**src/rtl/direct_mapped_cache_ctrl_if.sv**
```systemverilog
// CPU request/response and main-memory request bundle for direct_mapped_cache_ctrl.
// The slave modport is the cache's view; master is the CPU/memory side.
interface direct_mapped_cache_ctrl_if #(
  parameter int unsigned ADDR_WIDTH = 16,
  parameter int unsigned DATA_WIDTH = 16
);
  logic                  req_valid;
  logic                  req_ready;
  logic                  req_write;
  logic [ADDR_WIDTH-1:0] req_addr;
  logic [DATA_WIDTH-1:0] req_wdata;
  logic                  resp_valid;
  logic [DATA_WIDTH-1:0] resp_rdata;
  logic                  resp_hit;
  logic                  mem_req;
  logic                  mem_we;
  logic [ADDR_WIDTH-1:0] mem_addr;
  logic [DATA_WIDTH-1:0] mem_wdata;
  logic                  mem_ack;
  logic [DATA_WIDTH-1:0] mem_rdata;

  modport slave (
    input  req_valid, req_write, req_addr, req_wdata, mem_ack, mem_rdata,
    output req_ready, resp_valid, resp_rdata, resp_hit,
           mem_req, mem_we, mem_addr, mem_wdata
  );

  modport master (
    output req_valid, req_write, req_addr, req_wdata, mem_ack, mem_rdata,
    input  req_ready, resp_valid, resp_rdata, resp_hit,
           mem_req, mem_we, mem_addr, mem_wdata
  );
endinterface

```
**src/rtl/direct_mapped_cache_ctrl.sv**
```systemverilog
// Direct-mapped, one-word-per-line, write-through/write-allocate cache controller with storage.
// Optional hit/miss counters are enabled by defining CACHE_STATS_EN.
module direct_mapped_cache_ctrl #(
  parameter int unsigned ADDR_WIDTH  = 16,
  parameter int unsigned DATA_WIDTH  = 16,
  parameter int unsigned INDEX_WIDTH = 4
) (
  input  logic clk,
  input  logic reset,
`ifdef CACHE_STATS_EN
  output logic [15:0] hit_count,
  output logic [15:0] miss_count,
`endif
  direct_mapped_cache_ctrl_if.slave bus
);
  localparam int unsigned TAG_WIDTH = ADDR_WIDTH - INDEX_WIDTH;
  localparam int unsigned LINES     = 1 << INDEX_WIDTH;

  typedef enum logic [2:0] {IDLE, LOOKUP, REFILL, WTHRU, RESP} state_t;

  state_t                 state;
  logic [ADDR_WIDTH-1:0]  addr_q;
  logic                   write_q;
  logic [DATA_WIDTH-1:0]  wdata_q;
  logic                   hit_q;
  logic [LINES-1:0]       valid_q;
  logic [TAG_WIDTH-1:0]   tag_mem  [LINES];
  logic [DATA_WIDTH-1:0]  data_mem [LINES];

  logic [INDEX_WIDTH-1:0] idx_c;
  logic [TAG_WIDTH-1:0]   tag_c;
  logic                   hit_c;
  logic                   fill_c;
  logic [DATA_WIDTH-1:0]  fill_data_c;

  assign idx_c = addr_q[INDEX_WIDTH-1:0];
  assign tag_c = addr_q[ADDR_WIDTH-1:INDEX_WIDTH];
  assign hit_c = valid_q[idx_c] && (tag_mem[idx_c] == tag_c);

  // A line is (re)installed by any write in LOOKUP or by refill data on mem_ack.
  always_comb begin
    fill_c      = 1'b0;
    fill_data_c = wdata_q;
    if (state == LOOKUP && write_q) begin
      fill_c = 1'b1;
    end else if (state == REFILL && bus.mem_ack) begin
      fill_c      = 1'b1;
      fill_data_c = bus.mem_rdata;
    end
  end

  // Tag/data arrays carry no reset; the valid bits guard them.
  always_ff @(posedge clk) begin
    if (fill_c) begin
      tag_mem[idx_c]  <= tag_c;
      data_mem[idx_c] <= fill_data_c;
    end
  end

  always_ff @(posedge clk or negedge reset) begin
    if (!reset) begin
      state          <= IDLE;
      valid_q        <= '0;
      addr_q         <= '0;
      write_q        <= 1'b0;
      wdata_q        <= '0;
      hit_q          <= 1'b0;
      bus.req_ready  <= 1'b1;
      bus.resp_valid <= 1'b0;
      bus.resp_hit   <= 1'b0;
      bus.resp_rdata <= '0;
      bus.mem_req    <= 1'b0;
      bus.mem_we     <= 1'b0;
      bus.mem_addr   <= '0;
      bus.mem_wdata  <= '0;
    end else begin
      if (fill_c) valid_q[idx_c] <= 1'b1;
      case (state)
        IDLE: begin
          if (bus.req_valid) begin
            addr_q        <= bus.req_addr;
            write_q       <= bus.req_write;
            wdata_q       <= bus.req_wdata;
            bus.req_ready <= 1'b0;
            state         <= LOOKUP;
          end
        end
        LOOKUP: begin
          if (write_q) begin
            hit_q         <= hit_c;
            bus.mem_req   <= 1'b1;
            bus.mem_we    <= 1'b1;
            bus.mem_addr  <= addr_q;
            bus.mem_wdata <= wdata_q;
            state         <= WTHRU;
          end else if (hit_c) begin
            bus.resp_valid <= 1'b1;
            bus.resp_hit   <= 1'b1;
            bus.resp_rdata <= data_mem[idx_c];
            state          <= RESP;
          end else begin
            bus.mem_req  <= 1'b1;
            bus.mem_we   <= 1'b0;
            bus.mem_addr <= addr_q;
            state        <= REFILL;
          end
        end
        REFILL: begin
          if (bus.mem_ack) begin
            bus.mem_req    <= 1'b0;
            bus.resp_valid <= 1'b1;
            bus.resp_hit   <= 1'b0;
            bus.resp_rdata <= bus.mem_rdata;
            state          <= RESP;
          end
        end
        WTHRU: begin
          if (bus.mem_ack) begin
            bus.mem_req    <= 1'b0;
            bus.mem_we     <= 1'b0;
            bus.resp_valid <= 1'b1;
            bus.resp_hit   <= hit_q;
            bus.resp_rdata <= wdata_q;
            state          <= RESP;
          end
        end
        RESP: begin
          bus.resp_valid <= 1'b0;
          bus.req_ready  <= 1'b1;
          state          <= IDLE;
        end
        default: state <= IDLE;
      endcase
    end
  end

`ifdef CACHE_STATS_EN
  // Each request is classified once, in LOOKUP; counters saturate.
  always_ff @(posedge clk or negedge reset) begin
    if (!reset) begin
      hit_count  <= '0;
      miss_count <= '0;
    end else if (state == LOOKUP) begin
      if (hit_c) begin
        if (hit_count != 16'hFFFF) hit_count <= hit_count + 16'(1);
      end else begin
        if (miss_count != 16'hFFFF) miss_count <= miss_count + 16'(1);
      end
    end
  end
`endif
endmodule

```
**src/flat_wrapper.sv**
```systemverilog
// flat-port wrapper written by rule: the top's interface ports become plain ports
module direct_mapped_cache_ctrl_flat 
#(
  parameter int unsigned ADDR_WIDTH  = 16,
  parameter int unsigned DATA_WIDTH  = 16,
  parameter int unsigned INDEX_WIDTH = 4
)
  (clk, reset, bus_req_valid, bus_req_write, bus_req_addr, bus_req_wdata, bus_mem_ack, bus_mem_rdata, bus_req_ready, bus_resp_valid, bus_resp_rdata, bus_resp_hit, bus_mem_req, bus_mem_we, bus_mem_addr, bus_mem_wdata);
  direct_mapped_cache_ctrl_if #(.ADDR_WIDTH(ADDR_WIDTH), .DATA_WIDTH(DATA_WIDTH)) bus_i ();
  input  logic clk;
  input  logic reset;
  input wire logic [$bits(bus_i.req_valid)-1:0] bus_req_valid;
  input wire logic [$bits(bus_i.req_write)-1:0] bus_req_write;
  input wire logic [$bits(bus_i.req_addr)-1:0] bus_req_addr;
  input wire logic [$bits(bus_i.req_wdata)-1:0] bus_req_wdata;
  input wire logic [$bits(bus_i.mem_ack)-1:0] bus_mem_ack;
  input wire logic [$bits(bus_i.mem_rdata)-1:0] bus_mem_rdata;
  output wire logic [$bits(bus_i.req_ready)-1:0] bus_req_ready;
  output wire logic [$bits(bus_i.resp_valid)-1:0] bus_resp_valid;
  output wire logic [$bits(bus_i.resp_rdata)-1:0] bus_resp_rdata;
  output wire logic [$bits(bus_i.resp_hit)-1:0] bus_resp_hit;
  output wire logic [$bits(bus_i.mem_req)-1:0] bus_mem_req;
  output wire logic [$bits(bus_i.mem_we)-1:0] bus_mem_we;
  output wire logic [$bits(bus_i.mem_addr)-1:0] bus_mem_addr;
  output wire logic [$bits(bus_i.mem_wdata)-1:0] bus_mem_wdata;
  assign bus_i.req_valid = bus_req_valid;
  assign bus_i.req_write = bus_req_write;
  assign bus_i.req_addr = bus_req_addr;
  assign bus_i.req_wdata = bus_req_wdata;
  assign bus_i.mem_ack = bus_mem_ack;
  assign bus_i.mem_rdata = bus_mem_rdata;
  assign bus_req_ready = bus_i.req_ready;
  assign bus_resp_valid = bus_i.resp_valid;
  assign bus_resp_rdata = bus_i.resp_rdata;
  assign bus_resp_hit = bus_i.resp_hit;
  assign bus_mem_req = bus_i.mem_req;
  assign bus_mem_we = bus_i.mem_we;
  assign bus_mem_addr = bus_i.mem_addr;
  assign bus_mem_wdata = bus_i.mem_wdata;
  direct_mapped_cache_ctrl #(.ADDR_WIDTH(ADDR_WIDTH), .DATA_WIDTH(DATA_WIDTH), .INDEX_WIDTH(INDEX_WIDTH)) u_core (.clk(clk), .reset(reset), .bus(bus_i));
endmodule
```
**config.mk**
```make
export PLATFORM = ihp-sg13g2
export DESIGN_NAME = direct_mapped_cache_ctrl_flat
export DESIGN_NICKNAME = d
export VERILOG_FILES = /design/src/rtl/direct_mapped_cache_ctrl_if.sv /design/src/rtl/direct_mapped_cache_ctrl.sv /design/src/flat_wrapper.sv
export SDC_FILE = /design/constraint.sdc
export NUM_CORES = 1
export LEC_CHECK = 0
export ABC_AREA = 0
export BUFFER_PORTS_ARGS = -buffer_cell sg13g2_buf_2
export CELL_PAD_IN_SITES_DETAIL_PLACEMENT = 0
export CELL_PAD_IN_SITES_GLOBAL_PLACEMENT = 1
export CORE_MARGIN = 18
export CORE_UTILIZATION = 50
export DETAILED_ROUTE_END_ITERATION = 10
export PLACE_DENSITY = 0.79
export SLEW_MARGIN = 10
export SYNTH_ARGS = -nofsm -noshare
export SYNTH_HDL_FRONTEND = slang
export SYNTH_SLANG_ARGS = --single-unit
export TNS_END_PERCENT = 5
```
**constraint.sdc**
```tcl
create_clock -name clk -period 2 [get_ports clk]
set_input_delay 0.2 -clock clk [delete_from_list [all_inputs] [get_ports clk]]
set_output_delay 0.2 -clock clk [all_outputs]
set_load 0.02 [all_outputs]
```
### Yosys cells after proc, flatten, opt, wreduce, memory -nomap -nowiden

Memories as Yosys holds them, arrays and structs flattened.
Index checks and enable logic that the tools add are counted.

* reductions and logical operators: 20
* order comparisons: 2
* multiplexer cells: 37
* bitwise logic cells: 1
* equal/unequal tests: 13

Operator list (number)
* $mux 16: 8
* $pmux 16 s3: 1
* $mux 1: 16
* $or 16x16->16: 1
* $eq 12x12->1: 1
* $mux 3: 4
* $reduce_and 2->1: 5
* $pmux 3 s3: 1
* $ne 2x2->1 const B: 4
* $eq 3x2->1 const B: 2
* $ne 2x1->1 const B: 3
* $pmux 1 s2: 3
* $pmux 1 s3: 2
* $reduce_and 3->1: 2
* $reduce_bool 2->1: 3
* $reduce_bool 3->1: 2
* $lt 4x5->1 const B: 1
* $reduce_and 5->1: 1
* $bmux 1 s4: 1
* $demux 1 s4: 1
* $ge 4x1->1 const B: 1
* $logic_and 1x1->1: 4
* $reduce_and 4->1: 1
* $eq 3x1->1 const B: 1
* other kinds (4): 4

* memories: 2
* output and inout bits: 53
* memory bits (writable): 448
* register bits after elaboration: 106

Memory list
* u_core.data_mem: words 16, bits a word 16, read ports 1, clocked after Yosys merged registers in 0, wr ports 1, RTL line direct_mapped_cache_ctrl.sv:28 `logic [DATA_WIDTH-1:0] data_mem [LINES];`
* u_core.tag_mem: words 16, bits a word 12, read ports 1, clocked after Yosys merged registers in 0, wr ports 1, RTL line direct_mapped_cache_ctrl.sv:27 `logic [TAG_WIDTH-1:0] tag_mem [LINES];`

### Longest topological paths before layout

Gate-level depths: netlist of the first run.

* word-level depth: 6
* gate-level depth with buffers: 16
* gate-level depth less buffers: 8

### Worst setup path before layout of the first run

No wires, ideal clock.

* kind: reg-to-reg
* start point: register u_core.addr_q[1]
* end point: register u_core.bus.mem_addr[8] (netlist name)
* setup time: 0.123 ns
* path slack: 0.159 ns
* data required time: 1.877 ns
* arrival time: 1.718 ns
* stages on the path, launching flop included: 13
* cell sequence: dfrbpq_1 > buf_16 > buf_16 > mux2_2 > mux4_1 > xnor2_1 > nand3_1 > a221oi_1 > nand4_1 > o21ai_1 > buf_8 > buf_16 > mux2_2

* cells in the longest elaborated chain, start to end: 5
* elaborated cells on any way between the ends: 7

Ends and longest elaborated chain
* start, declared: RTL line direct_mapped_cache_ctrl.sv:22 `logic [ADDR_WIDTH-1:0] addr_q;`
* start signal, assigned: RTL line direct_mapped_cache_ctrl.sv:81 `addr_q <= bus.req_addr;`
* $mem_v2 16x12 or $bmux 1 s4 (tied branches)
* $eq 12x12->1 or $mux 1 (tied branches): RTL line direct_mapped_cache_ctrl.sv:38 `assign hit_c = valid_q[idx_c] && (tag_mem[idx_c] == tag_c);`
* $logic_and 1x1->1 *: RTL line direct_mapped_cache_ctrl.sv:38
* $ne 2x1->1 (no source line) *
* $reduce_and 2->1 (no source line) *

Mark *: on every way between the ends. The rest lies on a longest branch, timed or not. The select of a mux whose other input is x is not followed.
A chain may end at the register's enable or synchronous reset.

### Worst setup path after layout of the first run

* start point: register u_core.addr_q[1]
* end point: register u_core.bus.mem_addr[1] (netlist name)

* cells in the longest elaborated chain, start to end: 5
* elaborated cells on any way between the ends: 9

Ends and longest elaborated chain (RTL line)
* $mem_v2 16x12 or $bmux 1 s4 (tied branches)
* $eq 12x12->1 or $mux 1 (tied branches): direct_mapped_cache_ctrl.sv:38
* $logic_and 1x1->1: direct_mapped_cache_ctrl.sv:38
* $ne 2x1->1 (no source line)
* $reduce_and 2->1 (no source line)

Parallel ways exist; a longest one is shown, timed or not. The select of a mux whose other input is x is not followed.

==> metrics, run 1 <==
outcome=finished, violations left; violations in the final reports=max-fanout violations, negative setup slack; Peak supply drop=0.0152 V; Wirelength per Cell=31.2 µm; fin util=61.4%; Synth Instances=2039; I/O pins=106; # fillers=4383; CP cell instances=buf_8, buf_2, mux2_1, mux4_1, buf_2, mux2_1, o21ai_1, a221oi_1, buf_2, nand4_1, o21ai_1, buf_2, buf_8, mux2_1; Well Taps=0; crit-path most repeated cell=buf_2; Starting Density=50.3%; Via Count=17200; CTS Buffer Depth=3; Leak=2740 nW; Yosys top cell area share=57.2%; share of layout cells above drive strength 1=13.7%; core area=0.0942 mm²; final worst path period need=2040 ps; CTS tree=done; First DRT Iteration DRCs=695; sequential element share of the synthesized area=57.2%; num rows=81; final setup violation count=28; DRC=0; gr ovfl total=0; Die Y=344 µm; worst hold margin=69.2 ps; count leader, synth=dfrbpq_1; Yosys Warn Count=1; Worst EP arrival=2240 ps; Synth Flop Type=dfrbpq_1; syn avg cell area=23.3 µm²; Finished Layout Cells=2874; Final nets=2918; Syn-to-layout area delta=22.0%; Synth cell types=34; Worst-Margin Slew=429 ps; HPWL Detailed=68800 µm; Setup crit start kind=flip-flop; Final Max Tran Viols=0; synth cell count leaders=dfrbpq_1 (554), mux2_1 (349), nor2_1 (267), a21oi_1 (216), mux4_1 (108); Final ANT Viol Nets=0; final clock skew=14.3 ps; PortBufs=105; total of max-cap violations=0; number of global-route vias before repair=18400; RSZ-0062 raised after global routing=yes; Num CTS Buffers=87; ant diodes=0; Mapped Area=0.0474 mm²; Worst slew margin=82.9%; first-pass GRT wire length=136000 µm; crit end category=flip-flop; Min-Delay Path Class=input pin to flip-flop; initial antenna violation count=0; First-pass DRT Iterations=5; gpl congestion=0.438; H-Tree Depth=4; Max Freq=491 MHz; Clk Latency, worst-skew pair=330 ps; Placed Cells=2753; post-DR vias/cell=5.99; die footprint=0.118 mm²; Setup CP Type=flip-flop to flip-flop; Post-Route WL=89500 µm; Root Driver=buf_16; Synth Register Bits=554; PnR worst setup slack=-37.6 ps; CP max stage cell=dfrbpq_2; leading area contributor after synthesis=dfrbpq_1; pins over their fanout limit=1; final hold vios=0; Worst-path clk slew=30 ps; die width=344 µm; footprint of the multi-input gates=0.0173 mm²; Final Cycle Share=102%; crit-path max cell delay=210 ps; pre-CTS setup slack=-121 ps; largest net degree at the start of global routing=17; PD cells=833 mW/mm²; dominant cells by area after synthesis=dfrbpq_1 (57%), mux2_1 (13%), mux4_1 (8.7%), a21oi_1 (4.1%), nor2_1 (4.1%); CP max FO=7; clock sinks=554; Register Area=0.0271 mm²; Worst EP required=2210 ps; GRT Total Usage=9.80%
[cells in the final DEF (no fill, tap or decap), drive strengths merged, types with 17 or more instances in the layout]
| master | synthesis | final |
|---|---|---|
| dlygate4sd3 | 0 | 17 |
| buf | 216 | 587 |
| a21oi | 217 | 217 |
| or2 | 17 | 17 |
| mux2 | 353 | 353 |
| tiehi | 1 | 448 |
| nor2 | 267 | 267 |
| nor2b | 25 | 25 |
| dfrbpq | 554 | 554 |
| mux4 | 108 | 108 |
| o21ai | 89 | 89 |
| nand2 | 93 | 93 |
[power by group]
part	internal, W	switching, W
Clock	0.00711	0.00341
Sequential	0.0218	0.00195
Combinational	0.00764	0.00627
[critical path: cells and delay by family (launching register included)]
family / cells / cell delay [ps]
AO/OA/AOI/OAI: 3 / 320
buffers and inverters: 6 / 650
flip-flops: 1 / 210
multiplexers: 4 / 620
AND/OR/NAND/NOR: 1 / 100
[state kept, by name (all words and copies together), names as in the netlist, 3 cells and up]
register	cells
u_core.valid_q	16
u_core.data_mem	256
u_core.state	3
u_core.bus.mem_wdata	16
u_core.tag_mem	192
u_core.bus.mem_addr	16
u_core.wdata_q	16
u_core.addr_q	16
u_core.bus.resp_rdata	16
[layout make-up]
cell class	instances	area share [%]
tie cells	448	5.62
repair buffers	506	9.70
multi-input cells	1257	29.9
clock buffers	98	7.69
inverters	11	0.125
flip-flops and latches	554	46.9
[layer usage]
layer / GRT usage [%] / routed length, µm / up-vias
Metal1: - / - / 8919
Metal2: 23.1 / 46200 / 8083
Metal3: 16.7 / 42000 / 218
Metal4: 0.0214 / 1310 / 6
Metal5: 0 / 17 / -
[stage by stage]
step	total power [W]	cell area, µm²	setup TNS, ps
3_5_place_dp	0.0376	52900	-3010
4_1_cts	0.0483	57800	-905
3_3_place_gp	0.0372	52900	-2910
2_1_floorplan	0.0335	50700	0
6_report	0.0482	57800	-628
5_1_grt	0.0502	57800	-3780
[path summary, 6_finish.rpt]
path,cells past startpoint,slack [ps],endpoint,startpoint
min in group asynchronous,1,150,u_core.bus.resp_hit,reset
max in group asynchronous,4,1220,u_core.addr_q[9],reset
setup reg to reg,14,-40,u_core.bus.mem_addr[1],u_core.addr_q[1]
setup / recovery,14,-40,u_core.bus.mem_addr[1],u_core.addr_q[1]
hold reg to reg,2,280,u_core.tag_mem[2][6],u_core.tag_mem[2][6]
hold / removal,2,70,u_core.wdata_q[14],bus_req_wdata[14]
[kinds of logic after synthesis]
group,count (synthesis),synth area share (%)
flops,554,57.2
mux,461,22.2
buf+inv,227,6.29
xor+xnor,17,0.520
other cells,1,0.0153
simple gates,458,7.47
compound gates,321,6.27
[timing repair]
action / in CTS / in global routing
gates resized for setup: 20 / 6
setup endpoints to repair: 35 / 40
setup buffers: 4 / 2
hold buffers: 16 / 1
endpoints found under the hold margin: 16 / 1
pin swaps: 6 / 2
No activity file was read; power rests on OpenSTA's default activity.
==> run 2: changes to the inputs <==
==> constraint.sdc (replaced) <==
create_clock -name clk -period 2.5 [get_ports clk]
set_input_delay 0.25 -clock clk [delete_from_list [all_inputs] [get_ports clk]]
set_output_delay 0.25 -clock clk [all_outputs]
set_load 0.02 [all_outputs]
==> run 2 against run 1 <==
The run ends with max-fanout violations unresolved. Clock power fell by 20%. Largest cell class unchanged. Cell count decreased by 2.7%. Routed wire length increased by 0.11%. Critical path depth stayed put. Combinational power is 24% lower. Die area stayed put. Critical endpoint is now u_core.bus.mem_addr[0]. Largest power group unchanged. Non-clock buffer count fell by 77. Flip-flop and latch count is the same. Sequential power decreased by 20%.
==> metrics, run 2 (synthesized netlist as in run 1, its figures left out) <==
CTS tree=done; post-DR vias/cell=6.05 (+0.96%); largest net degree at the start of global routing=17 (unchanged); violations in the final reports=max-fanout violations; Leak=2800 nW (+2.0%); Min-Delay Path Class=input pin to flip-flop; fin util=59.6% (-1.8 points); setup TNS=0 ps (+628 ps); # hold bufs at CTS=0 (-16); Well Taps=0 (unchanged); DRC=0 (unchanged); crit end category=flip-flop; final setup violation count=0 (-100%); Wirelength per Cell=32.0 µm (+2.9%); GRT Total Usage=9.83% (+0.033 points); num rows=81 (unchanged); share of layout cells above drive strength 1=10.8% (-2.8 points); Peak supply drop=0.00801 V (-47%); HPWL Detailed=68100 µm (-1.0%); Num CTS Buffers=87 (unchanged); gpl congestion=0.445 (+1.6%); Max Freq=430 MHz (-12%); I/O pins=106 (unchanged); pins over their fanout limit=1 (unchanged); Worst EP arrival=2540 ps (+300 ps); Final ANT Viol Nets=0 (unchanged); Syn-to-layout area delta=18.3%; first-pass GRT wire length=136000 µm (about the same); Setup CP Type=flip-flop to flip-flop; Worst-Margin Slew=497 ps (+68.2 ps); gr ovfl total=0 (unchanged); Worst EP required=2710 ps (+500 ps); Post-Route WL=89600 µm (+0.11%); PortBufs=105 (unchanged); Die Y=344 µm (unchanged); First-pass DRT Iterations=5 (unchanged); Via Count=16900 (-1.7%); initial antenna violation count=0 (unchanged); First DRT Iteration DRCs=790 (+14%); Largest register FFs=256 (unchanged); most flop-heavy register=u_core.data_mem; RSZ-0062 raised after global routing=no; Clk Latency, worst-skew pair=340 ps (about the same); Setup crit start kind=flip-flop; clock sinks=554 (unchanged); Final Cycle Share=93.1% (-8.7 points); Final Max Tran Viols=0 (unchanged); commonest cells after routing, fill and taps aside=dfrbpq_1 (553), tiehi (448), mux2_1 (349); final hold vios=0 (unchanged); Root Driver=buf_16; die width=344 µm (unchanged); ant diodes=0 (unchanged); H-Tree Depth=4 (unchanged); final worst path period need=2330 ps (+291 ps); PD cells=677 mW/mm² (-19%); CP max FO=8 (+1); commonest non-fill, non-tap cell in the layout=dfrbpq_1; total of max-cap violations=0 (unchanged); r2r startpoint=u_core.addr_q[2]; Starting Density=50.3% (unchanged); Critical path origin=u_core.addr_q[2]; Hold Path Origin=bus_mem_ack; biggest regs=u_core.data_mem (256), u_core.tag_mem (192); CTS Buffer Depth=3 (unchanged); Worst slew margin=80.2% (-2.7 points); Worst-path clk slew=20 ps (about the same); die footprint=0.118 mm² (unchanged); Final nets=2841 (-2.6%); outcome=finished, violations left; number of global-route vias before repair=18200 (-1.2%); final clock skew=27.3 ps (+12.9 ps); core area=0.0942 mm² (unchanged)
-- run 2: layout make-up --
| cell class | count | area (µm²) |
|---|---|---|
| clock buffers | 98 | 4450 |
| fillers | 4516 | 38100 |
| inverters | 11 | 72.6 |
| multi-input cells | 1257 | 17300 |
| flip-flops and latches | 554 | 27100 |
| tie cells | 448 | 3250 |
| repair buffers | 429 | 3890 |
-- run 2: final timing paths --
kind / to / slack [ps] / cells past startpoint
max: u_core.bus.mem_addr[0] / 170 / 14
min: u_core.state[1] / 80 / 2
max reg2reg: u_core.bus.mem_addr[0] / 170 / 14
min reg2reg: u_core.data_mem[1][1] / 280 / 2
max in group asynchronous: u_core.bus.resp_rdata[2] / 1650 / 3
min in group asynchronous: u_core.bus.mem_addr[1] / 200 / 1
-- run 2: critical path, stage by stage, from the launching register on --
cell and delay [ps]:
dfrbpq_1 250, buf_4 170, buf_2 150, buf_4 170
buf_1 120, nor2_1 110, a22oi_1 120, o21ai_1 80
a221oi_1 160, buf_1 150, nand4_1 110, o21ai_1 210
buf_1 150, buf_8 100, mux2_1 160
-- run 2: what timing repair did --
action	in CTS	in global routing
pin swaps	0	1
resized for setup	1	4
setup buffers	0	1
endpoints found under the setup margin	32	37
-- run 2: power breakdown --
group	internal (W)	switching [W]	total (W)
clock	0.00568	0.00273	0.00842
combinational	0.00566	0.00483	0.0105
sequential	0.0175	0.00160	0.0191
-- run 2: stage by stage --
step | power [W] | worst slack [ps] | cells | area, µm² | hold WS, ps
floorplan | 0.0268 | 659 | 2486 | 50700 | 262
global placement | 0.0293 | 9.86 | 2698 | 51600 | 271
detailed placement | 0.0296 | -66.5 | 2698 | 51600 | 277
CTS | 0.0380 | 27.2 | 2796 | 56100 | 28.4
global route | 0.0396 | 24.9 | 2797 | 56100 | 0.262
finish | 0.0380 | 172 | 2797 | 56100 | 77.2
-- run 2: routing by layer --
layer   GRT usage (%)  vias to the layer above  wire length (µm)
Metal1              -                     8776                 -
Metal2           22.9                     7953             45900
Metal3           16.9                      195             42600
Metal4         0.0393                        2              1160
Metal5              0                        -                15
==> run 3: changes to the inputs <==
--- a/config.mk
+++ b/config.mk
@@ -5,14 +5,16 @@
 export SDC_FILE = /design/constraint.sdc
 export NUM_CORES = 1
 export LEC_CHECK = 0
-export ABC_AREA = 0
+export ABC_AREA = 1
 export BUFFER_PORTS_ARGS = -buffer_cell sg13g2_buf_2
 export CELL_PAD_IN_SITES_DETAIL_PLACEMENT = 0
 export CELL_PAD_IN_SITES_GLOBAL_PLACEMENT = 1
 export CORE_MARGIN = 18
 export CORE_UTILIZATION = 50
+export CTS_CLUSTER_DIAMETER = 50
 export DETAILED_ROUTE_END_ITERATION = 10
-export PLACE_DENSITY = 0.79
+export PLACE_DENSITY = 0.82
+export SKIP_CTS_REPAIR_TIMING = 1
 export SLEW_MARGIN = 10
 export SYNTH_ARGS = -nofsm -noshare
 export SYNTH_HDL_FRONTEND = slang
==> run 3 against run 2 <==
The run still ends with max-fanout violations unresolved. Critical path depth increased by 3. Cell count increased by 31%. Utilization increased by 2.2 points. Final area increased by 3.7%. Worst setup slack about the same. Clock skew decreased by 1.6 ps. Area after synthesis increased by 0.16%. Clock power increased by 22%. Via count increased by 27%.
==> metrics, run 3 <==
Via Count=21600 (+27%); Finished Layout Cells=3660 (+31%); most flop-heavy register=u_core.data_mem; post-DR vias/cell=5.89 (-2.6%); final hold vios=0 (unchanged); Hold Path Origin=bus_req_addr[3]; final setup violation count=0 (unchanged); design area=0.0582 mm² (+3.7%); Final nets=3648 (+28%); Synth cell types=32 (-5.9%); GRT Total Usage=11.2% (+1.3 points); Clock power frac=25.9% (+3.7 points); RSZ-0062 raised after global routing=yes; Final Cycle Share=93.1% (about the same); number of global-route vias before repair=21700 (+19%); sequential element share of the synthesized area=57.2% (-0.087 points); clock sinks=554 (unchanged); first-pass GRT wire length=155000 µm (+14%); gpl congestion=0.471 (+5.9%); Clk Latency, worst-skew pair=350 ps (about the same); syn avg cell area=17.2 µm² (-26%); fin util=61.8% (+2.2 points); ant diodes=0 (unchanged); Min-Delay Path Class=input pin to flip-flop; die footprint=0.118 mm² (+0.15%); Largest register FFs=256 (unchanged); Num CTS Buffers=106 (+22%); Mapped Area=0.0475 mm² (+0.16%); Wirelength per Cell=28.0 µm (-13%); Peak supply drop=0.0150 V (+87%); CTS Buffer Depth=3 (unchanged); Syn-to-layout area delta=22.5%; final clock skew=25.7 ps (-1.61 ps); Worst EP required=2720 ps (about the same); commonest non-fill, non-tap cell in the layout=dfrbpq_1; pre-CTS setup slack=138 ps (+205 ps); Placed Cells=3460 (+28%); biggest regs=u_core.data_mem (256), u_core.tag_mem (192); outcome=finished, violations left; num rows=81 (unchanged); PD cells=687 mW/mm² (+1.5%); Sw Pwr=0.0113 W (+24%); First-pass DRT Iterations=4 (-1); Leak=2670 nW (-4.7%); Post-Route WL=102000 µm (+14%); Final Max Tran Viols=0 (unchanged); reg2reg end=u_core.bus.mem_addr[0]; Worst-Margin Slew=518 ps (+21.2 ps); Setup CP Type=flip-flop to flip-flop; Sw Ratio=28.4% (+4.2 points); HPWL Detailed=77300 µm (+14%); Yosys top cell area share=57.2% (-0.087 points); Hold Path Depth=3 (+1); Die Y=344 µm (about the same); total of max-cap violations=0 (unchanged); PortBufs=105 (unchanged); # fillers=4713 (+4.4%); I/O pins=106 (unchanged); Max Freq=429 MHz (about the same); Hold Crit Endpoint=u_core.addr_q[3]; Worst slew margin=79.3% (-0.84 points); Synth Flop Type=dfrbpq_1; H-Tree Depth=4 (unchanged); pins over their fanout limit=1 (unchanged); CP max FO=8 (unchanged); DRC=0 (unchanged); R2R setup slack=170 ps (about the same); Well Taps=0 (unchanged); Synth Register Bits=554 (unchanged); Final ANT Viol Nets=0 (unchanged); share of layout cells above drive strength 1=16.9% (+6.0 points); Synth Instances=2756 (+35%); final worst path period need=2330 ps (+0.415 ps); die width=344 µm (about the same); synth cell count leaders=dfrbpq_1 (554), a21oi_1 (532), nor2_1 (501), nand2_1 (211), a22oi_1 (155); crit end category=flip-flop; Worst R2R Path Depth=17 (+3); P_int=0.0286 W (-0.58%); Worst-path clk slew=20 ps (about the same); Comb pwr share=25.7% (-1.9 points); leading area contributor after synthesis=dfrbpq_1; Setup crit start kind=flip-flop; First DRT Iteration DRCs=1129 (+43%); Starting Density=50.4% (+0.083 points); CTS tree=done; commonest cells after routing, fill and taps aside=dfrbpq_1 (552), a21oi_1 (531), nor2_1 (500); PnR worst setup slack=171 ps (-0.415 ps); Worst EP arrival=2540 ps (about the same); core area=0.0942 mm² (unchanged); r2r startpoint=u_core.addr_q[0]; dpl cell area=0.0518 mm² (+0.40%); dominant cells by area after synthesis=dfrbpq_1 (57%), a21oi_1 (10%), nor2_1 (7.7%), a22oi_1 (3.5%), nand2_2 (3.4%); count leader, synth=dfrbpq_1; final total power=0.0400 W (+5.3%); Yosys Warn Count=1 (unchanged); violations in the final reports=max-fanout violations; gr ovfl total=0 (unchanged); sequential share of power=48.4% (-1.8 points); Root Driver=buf_16; initial antenna violation count=0 (unchanged); largest net degree at the start of global routing=17 (unchanged)
==> run 3: cells by family (layout without fill, tap and decap cells) <==
group                     count (synthesis)  in the layout  share of synthesized area, %
other                                     1            448                        0.0153
buffers and inverters                   314            771                          7.36
xor gates and xnor gates                  1              1                        0.0306
DFF                                     554            554                          57.2
AOI/OAI and AO/OA                       764            764                          15.2
muxes                                    14             14                         0.535
and+or+nand+nor                        1108           1108                          19.7
==> run 3: layout make-up <==
| class | count | area, µm² | share of cell area, % |
|---|---|---|---|
| Timing Repair Buffer | 534 | 4650 | 7.99 |
| Clock buffer | 128 | 5570 | 9.57 |
| Inverter | 64 | 392 | 0.674 |
| Tie cell | 448 | 3250 | 5.59 |
| Sequential cell | 554 | 27100 | 46.6 |
| Clock inverter | 45 | 323 | 0.555 |
| Multi-Input combinational cell | 1887 | 16900 | 29.0 |
==> run 3: critical path: stages, from the launching register on <==
cell and delay (ps):
dfrbpq_2 230, inv_4 40, buf_1 200, nand2_1 290, o21ai_1 170, nor2_2 60
nor2_2 60, nor2_2 40, nand3_1 80, nor2b_2 130, nand2_2 60, nor2_2 100
nand3_1 180, nand2_2 150, buf_2 160, buf_1 150, nand2_1 70, o21ai_1 50
==> run 3: per-layer routing <==
metal / global-route usage [%] / vias to the layer above / wire length (µm)
Metal5: 0 / - / 0
Metal2: 28.4 / 10200 / 56600
Metal1: - / 11000 / -
Metal4: 0.318 / 0 / 3220
Metal3: 17.0 / 406 / 42600
==> run 3: worst max-delay path by stage <==
stage	start	to	slack, ps	cells past startpoint
after detailed placement	u_core.addr_q[0]	u_core.bus.mem_addr[15]	140	18
after floorplan	u_core.addr_q[1]	u_core.bus.resp_rdata[10]	760	23
after global placement	u_core.addr_q[0]	u_core.bus.mem_addr[0]	220	19
after CTS	u_core.addr_q[0]	u_core.bus.mem_addr[15]	90	18
final	u_core.addr_q[0]	u_core.bus.mem_addr[0]	170	17
after global routing	u_core.state[1]	u_core.tag_mem[9][5]	-7	13
==> run 3: metrics by stage <==
stage / setup TNS [ps] / hold WS, ps
after detailed placement: 0 / 277
after global routing: -6.92 / 52.9
after floorplan: 0 / 262
after global placement: 0 / 276
final: 0 / 92.5
after CTS: 0 / 14.4
==> run 3: power groups by stage <==
stage | sequential (W) | clock [W] | combinational, W
floorplan | 0.0190 | 0 | 0.00734
global placement | 0.0193 | 0 | 0.00988
detailed placement | 0.0194 | 0 | 0.0101
CTS | 0.0193 | 0.0104 | 0.0102
global route | 0.0196 | 0.0108 | 0.0114
finish | 0.0193 | 0.0103 | 0.0103
